==> src/rtl/shift_sched_pkg.sv <==
// Shared constants, types and helper functions for the shift scheduler.
//
// Contents:
//   W, SW   - datapath width (48) and shift-amount width (6)
//   IDW     - default response tag width for the default NREQ=2 build
//   id_t    - default response tag type
//   clog2   - ceiling log2, used to size the tag from NREQ
//   lzc     - leading-zero count of a W-bit word (used when
//             SHIFT_SCHED_LZC_EN is defined); an all-zero word returns W
package shift_sched_pkg;

  localparam int W   = 48;
  localparam int SW  = 6;
  localparam int IDW = 1;

  typedef logic [IDW-1:0] id_t;

  function automatic int clog2(input int n);
    int r;
    r = 0;
    for (int i = 0; i < 31; i++) begin
      if ((1 << i) < n) r = i + 1;
    end
    return r;
  endfunction

  // Later (higher) set bits overwrite earlier ones, so the result is set
  // by the most significant one.
  function automatic logic [SW-1:0] lzc(input logic [W-1:0] d);
    logic [SW-1:0] n;
    n = SW'(W);
    for (int i = 0; i < W; i++) begin
      if (d[i]) n = SW'(W - 1 - i);
    end
    return n;
  endfunction

endpackage

==> src/rtl/barrel_shl48.sv <==
// 48-bit logarithmic left barrel shifter, zero fill.
//
// Six cascaded conditional stages shift by 1, 2, 4, 8, 16 and 32. Amounts
// 48..63 push every bit out of the word, giving zero with no extra logic.
//
// Ports:
//   din   [47:0] operand
//   shamt [5:0]  left-shift amount
//   dout  [47:0] din << shamt
module barrel_shl48 (
  input  logic [47:0] din,
  input  logic [5:0]  shamt,
  output logic [47:0] dout
);

  logic [47:0] v;

  // NOTE: combinational logic uses blocking '=' and assigns every variable
  // before any conditional update, so no latch can be inferred.
  always_comb begin
    v = din;
    for (int s = 0; s < 6; s++) begin
      if (shamt[s]) v = v << (1 << s);
    end
    dout = v;
  end

endmodule

==> src/rtl/shift_sched_rr_arb.sv <==
// Combinational round-robin arbiter.
//
// The search starts at ptr, wraps modulo NREQ and picks the first asserted
// request. grant_idx is the winner whenever any request is present; grant
// (one-hot) is raised only when advance is high, so the caller can gate the
// handshake without losing the index.
//
// Ports:
//   req       [NREQ-1:0] request vector
//   ptr       [IDW-1:0]  highest-priority requester this cycle
//   advance              permission to issue a grant
//   grant     [NREQ-1:0] one-hot grant or zero
//   grant_idx [IDW-1:0]  index of the selected requester
module shift_sched_rr_arb #(
  parameter int NREQ = 2,
  parameter int IDW  = 1
) (
  input  logic [NREQ-1:0] req,
  input  logic [IDW-1:0]  ptr,
  input  logic            advance,
  output logic [NREQ-1:0] grant,
  output logic [IDW-1:0]  grant_idx
);

  logic           found;
  logic [IDW-1:0] idx;
  int             sum;

  always_comb begin
    found     = 1'b0;
    grant_idx = '0;
    grant     = '0;
    idx       = '0;
    sum       = 0;
    for (int k = 0; k < NREQ; k++) begin
      sum = int'(ptr) + k;
      if (sum >= NREQ) sum = sum - NREQ;
      idx = IDW'(sum);
      if (!found && req[idx]) begin
        found     = 1'b1;
        grant_idx = idx;
      end
    end
    if (found && advance) grant[grant_idx] = 1'b1;
  end

endmodule

==> src/rtl/shift_sched.sv <==
// Round-robin scheduler sharing one 48-bit left barrel shifter between
// NREQ requesters. Two-stage pipeline, one shift per cycle.
//
// Stage 1 registers the granted operand; the shifter sits between stage 1
// and stage 2; stage 2 drives the tagged response port.
//
// Build option: define SHIFT_SCHED_LZC_EN to honour req_norm (shift by the
// operand's leading-zero count and report it on out_lzc). Without it
// req_norm is ignored and out_lzc is always 0.
//
// Ports:
//   clk, rst                  clock, synchronous active-high reset
//   req_valid/req_ready[NREQ] per-requester handshake (ready one-hot or 0)
//   req_data [NREQ*W]         operands, requester i at [i*W +: W]
//   req_shamt[NREQ*SW]        left-shift amounts, packed the same way
//   req_norm [NREQ]           normalise request (LZC build only)
//   out_valid/out_ready       response handshake
//   out_data [W]              shifted result
//   out_id   [IDW]            originating requester
//   out_lzc  [SW]             shift amount applied by normalisation
module shift_sched #(
  parameter int NREQ = 2,
  parameter int W    = shift_sched_pkg::W,
  parameter int SW   = shift_sched_pkg::SW,
  parameter int IDW  = (shift_sched_pkg::clog2(NREQ) < 1) ? 1 : shift_sched_pkg::clog2(NREQ)
) (
  input  logic             clk,
  input  logic             rst,
  input  logic [NREQ-1:0]  req_valid,
  output logic [NREQ-1:0]  req_ready,
  input  logic [NREQ*W-1:0]  req_data,
  input  logic [NREQ*SW-1:0] req_shamt,
  input  logic [NREQ-1:0]  req_norm,
  output logic             out_valid,
  input  logic             out_ready,
  output logic [W-1:0]     out_data,
  output logic [IDW-1:0]   out_id,
  output logic [SW-1:0]    out_lzc
);

  import shift_sched_pkg::*;

  logic             s1_valid;
  logic [W-1:0]     s1_data;
  logic [SW-1:0]    s1_shamt;
  logic [IDW-1:0]   s1_id;
  logic [IDW-1:0]   rr_ptr;

  logic             s1_en, s2_en, xfer;
  logic [NREQ-1:0]  grant;
  logic [IDW-1:0]   grant_idx;
  logic [W-1:0]     sel_data;
  logic [SW-1:0]    sel_shamt;
  logic [SW-1:0]    s1_amt;
  logic [W-1:0]     shifted;
  logic [SW-1:0]    lzc_applied;

  assign s2_en = !out_valid || out_ready;
  assign s1_en = !s1_valid || s2_en;

  shift_sched_rr_arb #(.NREQ(NREQ), .IDW(IDW)) u_arb (
    .req       (req_valid),
    .ptr       (rr_ptr),
    .advance   (s1_en && !rst),
    .grant     (grant),
    .grant_idx (grant_idx)
  );

  assign req_ready = grant;
  assign xfer      = |grant;

  always_comb begin
    sel_data  = '0;
    sel_shamt = '0;
    for (int i = 0; i < NREQ; i++) begin
      if (grant_idx == IDW'(i)) begin
        sel_data  = req_data[i*W +: W];
        sel_shamt = req_shamt[i*SW +: SW];
      end
    end
  end

`ifdef SHIFT_SCHED_LZC_EN
  logic s1_norm;
  logic sel_norm;

  always_comb begin
    sel_norm = 1'b0;
    for (int i = 0; i < NREQ; i++) begin
      if (grant_idx == IDW'(i)) sel_norm = req_norm[i];
    end
  end

  always_ff @(posedge clk) begin
    if (s1_en && xfer) s1_norm <= sel_norm;
  end

  // The LZC lives between the stage-1 register and the shifter, so it
  // shares the stage-1 to stage-2 timing path and adds no latency.
  assign s1_amt      = s1_norm ? lzc(s1_data) : s1_shamt;
  assign lzc_applied = s1_amt;
`else
  logic unused_norm;
  assign unused_norm = ^req_norm;
  assign s1_amt      = s1_shamt;
  assign lzc_applied = '0;
`endif

  barrel_shl48 u_shl (
    .din   (s1_data),
    .shamt (s1_amt),
    .dout  (shifted)
  );

  // Stage 1 and arbitration pointer.
  // NOTE: sequential state uses non-blocking '<=' only; the payload
  // registers carry no reset because s1_valid qualifies them.
  always_ff @(posedge clk) begin
    if (rst) begin
      s1_valid <= 1'b0;
      rr_ptr   <= '0;
    end else if (s1_en) begin
      s1_valid <= xfer;
      if (xfer) begin
        rr_ptr <= (grant_idx == IDW'(NREQ - 1)) ? '0 : grant_idx + IDW'(1);
      end
    end
  end

  always_ff @(posedge clk) begin
    if (s1_en && xfer) begin
      s1_data  <= sel_data;
      s1_shamt <= sel_shamt;
      s1_id    <= grant_idx;
    end
  end

  // Stage 2: response register, held while the consumer stalls.
  always_ff @(posedge clk) begin
    if (rst) begin
      out_valid <= 1'b0;
      out_data  <= '0;
      out_id    <= '0;
      out_lzc   <= '0;
    end else if (s2_en) begin
      out_valid <= s1_valid;
      if (s1_valid) begin
        out_data <= shifted;
        out_id   <= s1_id;
        out_lzc  <= lzc_applied;
      end
    end
  end

endmodule

==> config.mk <==
export PLATFORM = ihp-sg13g2
export DESIGN_NAME = shift_sched
export DESIGN_NICKNAME = d
export VERILOG_FILES = /design/src/rtl/shift_sched_pkg.sv /design/src/rtl/barrel_shl48.sv /design/src/rtl/shift_sched_rr_arb.sv /design/src/rtl/shift_sched.sv
export SDC_FILE = /design/constraint.sdc
export NUM_CORES = 1
export LEC_CHECK = 0
export BUFFER_PORTS_ARGS = -buffer_cell sg13g2_buf_2
export CAP_MARGIN = 30
export CORE_ASPECT_RATIO = 1.75
export CORE_MARGIN = 20
export CORE_UTILIZATION = 50
export CTS_CLUSTER_DIAMETER = 30
export CTS_CLUSTER_SIZE = 8
export DETAILED_ROUTE_END_ITERATION = 12
export GPL_ROUTABILITY_DRIVEN = 0
export GPL_TIMING_DRIVEN = 0
export PLACE_DENSITY_LB_ADDON = 0.15
export SLEW_MARGIN = 20
export SYNTH_ARGS = -nofsm -noshare
export SYNTH_HDL_FRONTEND = slang
export SYNTH_HIERARCHICAL = 1
export SYNTH_SLANG_ARGS = --single-unit
==> constraint.sdc <==
create_clock -name clk -period 1.3 [get_ports clk]
set_input_delay 0.26 -clock clk [delete_from_list [all_inputs] [get_ports clk]]
set_output_delay 0.26 -clock clk [all_outputs]
set_load 0.02 [all_outputs]
# ---- Word level (Yosys, flattened, before mapping)
# Cells that the tools add are included.
dict set report op_classes {
  magnitude_cmp 6
  n_reduce_logical 14
  muxes 22
  n_addsub 4
}
# operator count
set op_table {}
lappend op_table {{$mux W48} 7}
lappend op_table {{$mux W1} 12}
lappend op_table {{$lt A1 B2 Y1 const B} 3}
lappend op_table {{$mux W6} 1}
lappend op_table {{$logic_and A1 B1 Y1} 5}
lappend op_table {{$logic_not A1 Y1} 4}
lappend op_table {{$reduce_and A2 Y1} 2}
lappend op_table {{$add A1 B1 Y2 const B} 1}
lappend op_table {{$ge A1 B2 Y1 const B} 1}
lappend op_table {{$ge A2 B2 Y1 const B} 1}
lappend op_table {{$logic_or A1 B1 Y1} 2}
lappend op_table {{$mux W2} 1}
lappend op_table {{$reduce_or A2 Y1} 1}
lappend op_table {{$sub A1 B1 Y1 const B} 2}
lappend op_table {{$add A1 B1 Y1 const B} 1}
lappend op_table {{$demux W1 S1} 1}
lappend op_table {{$ge A1 B1 Y1 const B} 1}
dict set report totals {
  elab_cells 54
  output_inout_bits 58
  input_bits 115
  register_bits 107
}

# ---- Longest topological paths before layout
# Gate-level depths: netlist of run 1.
dict set report logic_depth {
  ltp_word 15
  ltp_mapped 10
  ltp_nobuf 7
}

# ---- Hierarchy
# Netlist of run 1, hierarchy kept.
# module area_per_inst_um2 n_inst cells_each seq_area_each_um2
set modules_own_cells {}
lappend modules_own_cells {shift_sched 9258.9 1 425 5241.8}
lappend modules_own_cells {barrel_shl48 5589.3 1 351 0.0}
lappend modules_own_cells {shift_sched_rr_arb 47.2 1 5 0.0}

# ---- Worst setup path after synthesis of run 1
# Ideal clock, no wire load.
dict set report synth_timing {
  kind {in2reg}
  startpoint {in rst}
  endpoint {reg rr_ptr}
  slack_ns -0.206
  t_arrival_ns 1.366
  path_stages 10
  required_time_ns 1.160
  cell_sequence {buf_1 buf_1 nor2b_1 nand2_1 a21oi_1 o21ai_1 buf_2 buf_16 buf_16 a221oi_1}
}
dict set report synth_via {
  elab_chain_cells 6
}
# item line_no
set synth_rtl {}
lappend synth_rtl {{from (decl)} shift_sched.sv:28} ;# input logic rst,
lappend synth_rtl {{$logic_not A1 Y1} shift_sched.sv:64} ;# .advance (s1_en && !rst),
lappend synth_rtl {{$logic_and A1 B1 Y1} shift_sched.sv:64}
lappend synth_rtl {{$logic_and A1 B1 Y1} shift_sched_rr_arb.sv:44} ;# if (found && advance) grant[grant_idx] = 1'b1;
lappend synth_rtl {{$mux W2} shift_sched_rr_arb.sv:44}
lappend synth_rtl {{net req_ready[0]} shift_sched.sv:30} ;# output logic [NREQ-1:0] req_ready,
lappend synth_rtl {{$reduce_or A2 Y1} shift_sched.sv:70} ;# assign xfer = |grant;
lappend synth_rtl {{$reduce_and A2 Y1 (no source line)} -}
lappend synth_rtl {{to (signal assigned)} shift_sched.sv:125} ;# rr_ptr <= (grant_idx == IDW'(NREQ - 1)) ? '0 : grant_idx + IDW'(1);
lappend synth_rtl {{to (decl)} shift_sched.sv:47} ;# logic [IDW-1:0] rr_ptr;
# The timed path passes the listed nets, and every way through them passes these cells.
# A chain may end at the register's enable or synchronous reset.

# ---- Worst setup path in the final report of run 1
dict set report layout_timing {
  startpoint {reg s1_shamt[1], in the netlist s1_amt[1]}
  endpoint {reg out_data[44]}
}
dict set report layout_via {
  elab_chain_cells 5
}
# item line_no
set layout_rtl {}
lappend layout_rtl {{from (decl)} shift_sched.sv:45} ;# logic [SW-1:0] s1_shamt;
lappend layout_rtl {{from (signal assigned)} shift_sched.sv:133} ;# s1_shamt <= sel_shamt;
lappend layout_rtl {{$mux W48 (5 in series)} barrel_shl48.sv:23} ;# if (shamt[s]) v = v << (1 << s);
lappend layout_rtl {{net shifted[44]} shift_sched.sv:55} ;# logic [W-1:0] shifted;
lappend layout_rtl {{to (signal assigned)} shift_sched.sv:148} ;# out_data <= shifted;
lappend layout_rtl {{to (decl)} shift_sched.sv:36} ;# output logic [W-1:0] out_data,
# The timed path passes the listed nets, and every way through them passes these cells.

==> run_results.csv, run 1 <==
group,metric,value,unit
status,status,"finished, violations left",
status,violations,"max-fanout violations, negative setup slack",
routing,metal3_length,14500,µm
min_path,hold_path_class,"input pin to register",
cts,holdBufCountCts,0,
sta,min_period_over_period,1.20,
routing,route.metal4.wl,5090,µm
synthesis,synth_top_flop_cell,"dfrbpq_1",
setup_path,r2r-start,"s1_amt[1]",
layout,regArea,5250,µm²
routing,avgRoutedWirePerCell,33.1,µm
setup_path,endpoint,"out_data[44]",
pwr,p_leak,720,nW
pwr,p_seq_frac,0.357,
setup_path,critical_path.slowest_cell,"mux4_1",
sta,rsz0062_at_grt,"yes",
layout,final_common_cell,"buf_2",
setup_path,worstSetupPathType,"register to register",
cts,ctsHtreeMaxLevel,4,
cts,clk_latency,0.30,ns
sta,finalWorstSetupSlack,-0.255,ns
layout,multi_input_area,8680,µm²
cts,numCtsBuffers,17,
sta,fmax,643,MHz
setup_path,endpoint_kind,"register",
setup_path,cp_top_family,"multiplexers",
synthesis,ys_warn_count,5,
cts,cts.clk_slew.worst_paths,0.03,ns
grt,antenna_found_initial,0,
floorplanning,core_area,29000,µm²
place,placedCellCount,1122,
pwr,switchingPower,0.00449,W
setup_path,worst_path_most_repeated_cell,"buf_16",
floorplanning,die_area,45700,µm²
synthesis,yosysSeqAreaShare,0.352,
cts,cts_tree,"done",
setup_path,cp-startpoint,"s1_amt[1]",
setup_path,arrival,1.74,ns
routing,drt_first_pass_iters,4,
sta,hold_ws,0.169,ns
routing,vias,8037,
layout,final_cell_mix,"buf_2, mux2_1, buf_1, tiehi, dfrbpq_1",
synthesis,synthCells,781,
pwr,clkPwrFrac,0.182,
cts,clk_path_buf_depth,2,
flow_run,maxCapViolCount,0,
grt,grt_pass1_wl,58300,µm
setup_path,crit_fanout,8,
setup_path,slowest_delay,0.27,ns
floorplanning,ios,173,
setup_path,reg2regPathDepth,11,
pwr,p_comb_frac,0.460,
sta,slew_violations,0,
cts,clk_root_buffer_cell,"buf_8",
routing,wl_metal2,20400,µm
pwr,p_sw_frac,0.291,
floorplanning,nWellTaps,0,
pwr,powerDensity,747,nW/µm²
routing,drt_iter0_markers,664,
place,io_buffers,163,
pwr,peakVddDrop,8190,µV
grt,groute.usage.overall,0.116,
setup_path,crit_required,1.48,ns
setup_path,r2r-end,"out_data[44]",
grt,grt_overflow_total,0,
cts,clock_sinks,107,
setup_path,cp-start-kind,"register",
synthesis,synth_seq_cells,107,
place,hpwl,30200,µm
setup_path,crit_buf_inv,4,
sta,tightest_slew,0.311,ns
sta,final-hold-violation-count,0,
routing,totalWireLength,40100,µm
layout,drive_gt1_frac,0.302,
routing,route.antenna.remaining_nets,0,
floorplanning,rows,59,
grt,grt_pass1_vias,7970,
synthesis,avgSynthCellArea,19.1,µm²
layout,post-route-util,0.713,
setup_path,worst-r2r-setup-slack,-0.25,ns
sta,drv_fanout,1,
routing,drcViolationCount,0,
synthesis,synth_area,14900,µm²
layout,final_cells,1212,
layout,antennaDiodeCount,0,
sta,min_period,1.55,ns
grt,grt_max_degree,17,
sta,setup_viol,82,
setup_path,crit_path_cell_trace,"buf_16 > buf_16 > buf_16 > buf_4 > mux4_1 > mux2_1 > mux2_1 > a22oi_1 > nand2_1 > nand3_1 > a21oi_1",
routing,vias_per_cell,6.63,
sta,skew,0.00669,ns
synthesis,yosysUniqueCellTypes,30,
setup_path,cp.depth,11,
synthesis,synth.area.top_cells,"dfrbpq_1, mux2_1, mux4_1, o21ai_1, nand3_1",
synthesis,synth.largest_area_cell,"dfrbpq_1",
layout,fillers,1249,
floorplanning,start_util,0.513,
layout,area_growth,38.9,%
pwr,intPower,0.0110,W
floorplanning,die_x,170,µm
floorplanning,die_h,268,µm
layout,nNetsFinal,1324,
synthesis,synth_top_area_frac,0.352,
sta,slew_headroom,0.876,
[per-stage QoR]
stage	total power (W)	setup TNS (ns)	cell area, µm²	setup slack (ns)
4_1_cts	0.0148	-11.43	20200	-0.228
3_5_place_dp	0.0109	-71.18	17700	-0.968
6_report	0.0154	-9.37	20700	-0.255
3_3_place_gp	0.0107	-13.60	17200	-0.269
2_1_floorplan	0.00941	0	15700	0.00234
5_1_grt	0.0160	-17.01	20700	-0.313
[worst min-delay path by stage]
| stage | startpoint | endpoint | slack [ns] | depth (start not counted) |
|---|---|---|---|---|
| 2_1_floorplan | s1_id | out_id | 0.27 | 2 |
| 3_3_place_gp | out_data[46] | out_data[46] | 0.29 | 2 |
| 3_5_place_dp | out_data[9] | out_data[9] | 0.30 | 2 |
| 4_1_cts | rst | out_data[47] | 0.14 | 2 |
| 5_1_grt | rst | out_data[47] | 0.15 | 2 |
| 6_report | rst | out_data[47] | 0.17 | 2 |
[state kept, by name, indices dropped and copies added (netlist names)]
signal / flops
out_data: 48
out_id: 1
out_valid: 1
rr_ptr: 1
s1_amt: 6
s1_data: 48
s1_id: 1
s1_valid: 1
[repair_timing]
item	in CTS	in global routing
endpoints found under the setup margin	102	104
gates resized for setup	193	59
setup buffers	53	23
pin swaps	57	55
cloned	0	0
[cell usage after synthesis (all sizes together) (2+ instances only)]
master	number
nor2b	10
a21o	4
or2	2
inv	12
and3	4
o21ai	65
nand3	60
a21oi	59
a221oi	3
mux2	201
nand2	34
a22oi	23
nor2	33
nand2b	6
nor3	6
dfrbpq	107
buf	85
mux4	49
and2	14
[cell families (layout without fill, tap and decap cells)]
family	after synthesis	in the layout	synth area share
other	2	113	0.000974
buffers and inverters	97	417	0.0806
flip-flops	107	107	0.352
multiplexers	250	250	0.370
AO/OA/AOI/OAI	154	154	0.0986
AND/OR/NAND/NOR	171	171	0.0976
[power groups by stage]
stage / sequential [W] / clock [W] / combinational, W
2_1_floorplan: 0.00539 / 0 / 0.00402
4_1_cts: 0.00548 / 0.00286 / 0.00647
5_1_grt: 0.00557 / 0.00297 / 0.00742
6_report: 0.00552 / 0.00281 / 0.00711
3_5_place_dp: 0.00550 / 0 / 0.00538
3_3_place_gp: 0.00549 / 0 / 0.00518
[worst reg2reg max path: stages (launching register included)]
cell and delay, ns:
dfrbpq_2 0.20, buf_16 0.09, buf_16 0.07, buf_16 0.08, buf_4 0.09, mux4_1 0.27
mux2_1 0.14, mux2_1 0.13, a22oi_1 0.15, nand2_1 0.08, nand3_1 0.07, a21oi_1 0.06
[routing by layer]
metal | track usage | part of all wire
Metal2 | 0.305 | 0.51
Metal3 | 0.146 | 0.36
Metal4 | 0.0360 | 0.13
Metal5 | 0 | 0.0019
[area by class of cell]
cell class / count / share of cell area
inverter: 12 / 0.00439
buffer: 79 / 0.0597
clock inverter: 5 / 0.00132
multi-input combinational: 575 / 0.420
sequential: 107 / 0.254
clock buffer: 17 / 0.0362
tie: 113 / 0.0396
timing repair buffer: 304 / 0.185
Note: power is estimated with default switching activity, not from simulation.
==> inputs of run 2 (changes only) <==
--- a/config.mk
+++ b/config.mk
@@ -7,2 +7,3 @@
 export LEC_CHECK = 0
+export ABC_AREA = 1
 export BUFFER_PORTS_ARGS = -buffer_cell sg13g2_buf_2
@@ -18,2 +19,3 @@
 export PLACE_DENSITY_LB_ADDON = 0.15
+export SKIP_CTS_REPAIR_TIMING = 1
 export SLEW_MARGIN = 20
==> constraint.sdc (replaced) <==
create_clock -name clk -period 1.3 [get_ports clk]
set_input_delay 0.195 -clock clk [delete_from_list [all_inputs] [get_ports clk]]
set_output_delay 0.195 -clock clk [all_outputs]
set_load 0.02 [all_outputs]
==> run 2 against run 1 <==
  * The flow still finishes with violations (max-fanout violations, negative setup slack)
  * Critical path type unchanged
  * Global-route usage increased by 0.48 points
  * Synthesized cell count increased by 50%
  * Register-to-register slack got worse by 0.08 ns
  * Synthesized area decreased by 1.2%
  * Clock power about the same
  * Clock skew increased by 0.011 ns
  * Critical path depth increased by 5
  * Via count increased by 24%
  * Hold slack got worse by 0.059 ns
  * Clock-buffer cell count unchanged
  * Critical endpoint is now out_data[43]
  * Maximum frequency decreased by 4.8%
  * Cell area increased by 0.13%
==> run_results.csv, run 2 <==
group,metric,value,unit
sta,finalWorstSetupSlack,-0.333,ns
layout,nNetsFinal,1719,
synthesis,yosysMostFrequentCell,"nand2_1",
cts,cts.clk_slew.worst_paths,0.03,ns
setup_path,r2r-end,"out_data[43]",
synthesis,synth_commonest_cells,"nand2_1, nand3_1, o21ai_1, nor2_1, dfrbpq_1",
synthesis,synth_seq_cells,107,
cts,ctsHtreeMaxLevel,4,
setup_path,arrival,1.82,ns
setup_path,crit_path_cell_trace,"buf_16 > inv_8 > buf_16 > buf_16 > buf_16 > buf_16 > nand2_2 > nand3_1 > nand3_1 > nand3_1 > nand3_1 > buf_4 > nand2b_1 > nand2_2 > nor2_2 > nor3_2",
routing,route.antenna.remaining_nets,0,
pwr,powerDensity,664,nW/µm²
sta,slew_headroom,0.896,
flow_run,maxCapViolCount,0,
min_path,min_path_cells,3,
floorplanning,ios,173,
synthesis,synth.area.top_cells,"dfrbpq_1, nand3_1, nand2_1, o21ai_1, nor2_1",
setup_path,endpoint_kind,"register",
layout,post-route-cell-area,20700,µm²
setup_path,cp-start-kind,"register",
synthesis,synth_top_area_frac,0.356,
min_path,min_from,"req_data[90]",
layout,final_common_cell,"nand3_1",
grt,grt_max_degree,17,
synthesis,synth_top_flop_cell,"dfrbpq_1",
pwr,power,0.0137,W
setup_path,crit_fanout,8,
place,hpwl,35400,µm
floorplanning,nWellTaps,0,
routing,drt_iter0_markers,828,
sta,fmax,613,MHz
sta,setup_viol,86,
routing,vias_per_cell,6.18,
setup_path,crit_required,1.49,ns
pwr,p_leak,662,nW
routing,totalWireLength,43900,µm
cts,cts_tree,"done",
cts,clk_root_buffer_cell,"buf_8",
sta,slew_violations,0,
setup_path,r2r-start,"s1_amt[0]",
setup_path,worst-r2r-setup-slack,-0.33,ns
routing,drt_first_pass_iters,6,
floorplanning,start_util,0.511,
setup_path,reg2regPathDepth,16,
sta,min_period,1.63,ns
min_path,hold_path_class,"input pin to register",
cts,numCtsBuffers,17,
grt,grt_pass1_vias,9173,
floorplanning,die_x,170,µm
grt,grt_overflow_total,0,
place,io_buffers,163,
cts,clk_path_buf_depth,2,
cts,clock_sinks,107,
sta,tightest_slew,0.260,ns
sta,final-hold-violation-count,0,
sta,min_period_over_period,1.26,
status,status,"finished, violations left",
synthesis,synth.largest_area_cell,"dfrbpq_1",
setup_path,slowest_delay,0.20,ns
sta,skew,0.0175,ns
setup_path,worst_path_most_repeated_cell,"buf_16",
grt,groute.usage.overall,0.121,
layout,final_cell_mix,"nand3_1, buf_2, nand2_1, buf_1, o21ai_1",
status,violations,"max-fanout violations, negative setup slack",
layout,area_growth,40.8,%
grt,antenna_found_initial,0,
layout,antennaDiodeCount,0,
setup_path,critical_path.slowest_cell,"dfrbpq_2",
routing,avgRoutedWirePerCell,27.3,µm
sta,drv_fanout,1,
layout,drive_gt1_frac,0.306,
setup_path,cp-startpoint,"s1_amt[0]",
synthesis,synthCells,1172,
grt,grt_pass1_wl,61000,µm
routing,drcViolationCount,0,
floorplanning,core_area,28800,µm²
synthesis,avgSynthCellArea,12.6,µm²
min_path,min_to,"s1_data[42]",
floorplanning,die_area,45300,µm²
routing,vias,9926,
synthesis,synth_area,14700,µm²
setup_path,worstSetupPathType,"register to register",
sta,rsz0062_at_grt,"yes",
floorplanning,rows,59,
place,placed_area,17700,µm²
place,pre_cts_ws,-0.881,ns
cts,clk_latency,0.31,ns
synthesis,yosysUniqueCellTypes,30,
floorplanning,die_h,267,µm
sta,hold_ws,0.111,ns
pwr,peakVddDrop,15600,µV
synthesis,yosysSeqAreaShare,0.356,
synthesis,ys_warn_count,5,
-- run 2: cell types whose count changed after synthesis, moves of 14 or more --
| cell | delta |
|---|---|
| a21oi_1 | -35 |
| a22oi_1 | -23 |
| buf_2 | +15 |
| buf_8 | +14 |
| mux2_1 | -200 |
| mux4_1 | -49 |
| nand2_1 | +229 |
| nand2_2 | +14 |
| nand2b_1 | +60 |
| nand3_1 | +199 |
| nor2_1 | +78 |
| nor3_1 | +57 |
| o21ai_1 | +46 |
-- run 2: final cells by class --
type | count | area (µm²)
sequential | 107 | 5250
inverter | 17 | 131
clock inverter | 5 | 27.2
clock buffer | 17 | 749
fill | 1434 | 8080
timing repair buffer | 305 | 3620
buffer | 100 | 1420
multi-input combinational | 943 | 8700
tie | 113 | 820
-- run 2: worst max-delay path by stage --
stage	endpoint	cells after the start
after CTS	out_data[43]	15
final	out_data[43]	16
after detailed placement	out_data[43]	15
after global placement	out_data[41]	10
after global routing	out_data[34]	16
after floorplan	s1_amt[0]	10
-- run 2: metal layers --
layer / GRT usage / wire length, µm
Metal2: 0.305 / 20900
Metal3: 0.159 / 15900
Metal5: 0 / 29
Metal4: 0.0409 / 7030
-- run 2: report_power, final --
group	total (W)	switching [W]	internal (W)
combinational	0.00562	0.00326	0.00236
sequential	0.00529	0.000253	0.00504
clock	0.00283	0.000979	0.00185
-- run 2: cells by family (layout without fill, tap and decap cells) --
kind of cell	count (synthesis)	after routing	share of synthesized area
other	2	113	0.000987
and+or+nand+nor	802	802	0.455
AOI/OAI and AO/OA	141	141	0.0887
DFF	107	107	0.356
buffers and inverters	120	444	0.0985
-- run 2: critical path: cells and delay by family (launching register included) --
kind | cells | cell delay [ns]
buffers and inverters | 7 | 0.54
flip-flops | 1 | 0.20
AND/OR/NAND/NOR | 9 | 0.77
-- run 2: per-stage QoR --
step,TNS (ns),util,instances
after global placement,-8.12,0.590,1446
after global routing,-21.06,0.719,1607
after detailed placement,-64.11,0.614,1539
after floorplan,0,-,1283
after CTS,-61.84,0.641,1561
final,-12.01,0.719,1607
==> inputs of run 3 (changes only) <==
- ABC_AREA: 1 -> unset
==> run 3 against run 2 <==
  * The flow still finishes with violations (max-fanout violations, negative setup slack)
  * Clock skew down 0.011 ns
  * Total power up 10%
  * Die area is 1.0% higher
  * First-iteration DRC count fell by 17%
  * Via count fell by 21%
  * Worst setup slack better by 0.00075 ns
  * Clock-buffer cell count unchanged
  * Critical path type unchanged
  * Largest cell class unchanged
  * Largest power group unchanged
  * Highest routed layer unchanged
==> run_results.csv, run 3 (synthesized netlist as in run 1, its figures left out) <==
group,metric,value,unit
status,status,"finished, violations left",
status,violations,"max-fanout violations, negative setup slack",
cts,clock_sinks,107,
sta,setup_viol,90,
min_path,min_path_cells,2,
layout,drive_gt1_frac,0.286,
floorplanning,ios,173,
floorplanning,rows,59,
setup_path,reg2regPathDepth,10,
sta,fin_tns_setup,-14.95,ns
cts,numCtsBuffers,17,
pwr,p_seq_frac,0.364,
layout,antennaDiodeCount,0,
grt,antenna_found_initial,0,
floorplanning,nWellTaps,0,
layout,final_cells,1210,
sta,skew,0.00651,ns
pwr,peakVddDrop,8260,µV
floorplanning,die_h,268,µm
layout,fillers,1318,
routing,avgRoutedWirePerCell,32.3,µm
place,placedCellCount,1122,
setup_path,worstSetupPathType,"register to register",
setup_path,arrival,1.81,ns
sta,slew_violations,0,
sta,finalWorstSetupSlack,-0.332,ns
setup_path,cp-start-kind,"register",
pwr,p_sw_frac,0.288,
sta,tightest_slew,0.285,ns
place,io_buffers,163,
cts,clk_latency,0.30,ns
min_path,min_to,"out_data[47]",
floorplanning,start_util,0.513,
grt,groute.usage.overall,0.108,
min_path,hold_path_class,"input pin to register",
routing,vias,7794,
cts,cts.clk_slew.worst_paths,0.03,ns
floorplanning,die_area,45700,µm²
sta,final-hold-violation-count,0,
layout,area_growth,37.3,%
routing,drt_iter0_markers,690,
pwr,clkPwrFrac,0.186,
setup_path,r2r-end,"out_data[42]",
sta,rsz0062_at_grt,"yes",
sta,min_period,1.63,ns
pwr,switchingPower,0.00435,W
floorplanning,die_x,170,µm
routing,route.antenna.remaining_nets,0,
grt,grt_pass1_wl,54500,µm
cts,ctsHtreeMaxLevel,4,
grt,grt_pass1_vias,7518,
routing,drt_first_pass_iters,5,
routing,drcViolationCount,0,
routing,vias_per_cell,6.44,
grt,grt_overflow_total,0,
floorplanning,core_area,29000,µm²
setup_path,worst-r2r-setup-slack,-0.33,ns
pwr,powerDensity,739,nW/µm²
routing,totalWireLength,39100,µm
setup_path,crit_fanout,6,
cts,clk_path_buf_depth,2,
place,hpwl,30600,µm
sta,fmax,613,MHz
pwr,intPower,0.0108,W
layout,regArea,5250,µm²
pwr,p_leak,717,nW
flow_run,maxCapViolCount,0,
cts,cts_tree,"done",
layout,multi_input_area,8640,µm²
pwr,p_comb_frac,0.450,
cts,clk_root_buffer_cell,"buf_8",
layout,final_common_cell,"buf_2",
setup_path,r2r-start,"s1_amt[1]",
sta,slew_headroom,0.886,
layout,nNetsFinal,1322,
grt,grt_max_degree,17,
layout,final_cell_mix,"buf_2, mux2_1, buf_1, tiehi, dfrbpq_1",
sta,min_period_over_period,1.26,
setup_path,crit_required,1.48,ns
sta,drv_fanout,1,
setup_path,endpoint_kind,"register",
min_path,min_from,"rst",
run 3: power groups by stage:
stage / clock, W / combinational [W] / sequential (W)
after global routing: 0.00298 / 0.00713 / 0.00555
after floorplan: 0 / 0.00402 / 0.00539
after detailed placement: 0 / 0.00540 / 0.00550
after CTS: 0.00284 / 0.00542 / 0.00547
final: 0.00282 / 0.00681 / 0.00550
after global placement: 0 / 0.00518 / 0.00549
run 3: how the worst max path moves through the flow:
stage / start / to / slack [ns] / cells after the start
final: s1_amt[1] / out_data[42] / -0.33 / 10
after global routing: s1_amt[1] / out_data[42] / -0.39 / 10
after CTS: s1_amt[0] / out_data[35] / -0.93 / 11
after detailed placement: rst / s1_data[5] / -0.99 / 13
after global placement: s1_amt[1] / out_data[42] / -0.27 / 9
after floorplan: s1_amt[1] / out_data[42] / 0.002 / 9
run 3: critical path, stage by stage (launching register included):
cell and delay [ns]:
dfrbpq_2 0.21, buf_16 0.08, buf_16 0.06, buf_16 0.07, mux4_1 0.27, mux2_1 0.15
mux2_1 0.13, a221oi_1 0.27, nand2_1 0.12, nand3_1 0.07, a21oi_1 0.07
run 3: layout make-up:
cell class,instances,area share
inverter,12,0.00408
clock buffer,17,0.0366
sequential,107,0.257
multi-input combinational,575,0.422
clock inverter,5,0.00133
timing repair buffer,296,0.172
tie,113,0.0401
buffer,85,0.0671
run 3: per-stage QoR:
stage                     instance area, µm²  utilization  hold WS [ns]  setup WS (ns)  total power (W)
after floorplan                        15700            -         0.275        0.00234          0.00941
after global routing                   20500        0.705         0.112         -0.388           0.0157
after detailed placement               17700        0.610         0.298         -0.987           0.0109
after CTS                              18500        0.637        0.0974         -0.933           0.0137
after global placement                 17200        0.593         0.292         -0.270           0.0107
final                                  20500        0.705         0.119         -0.332           0.0151
run 3: metal layers:
layer   global-route usage  vias up  routed length (µm)
Metal5                   0        -                  17
Metal4              0.0247       16                4520
Metal3               0.139      431               14200
Metal2               0.287     3569               20400
Metal1                   -     3778                   -
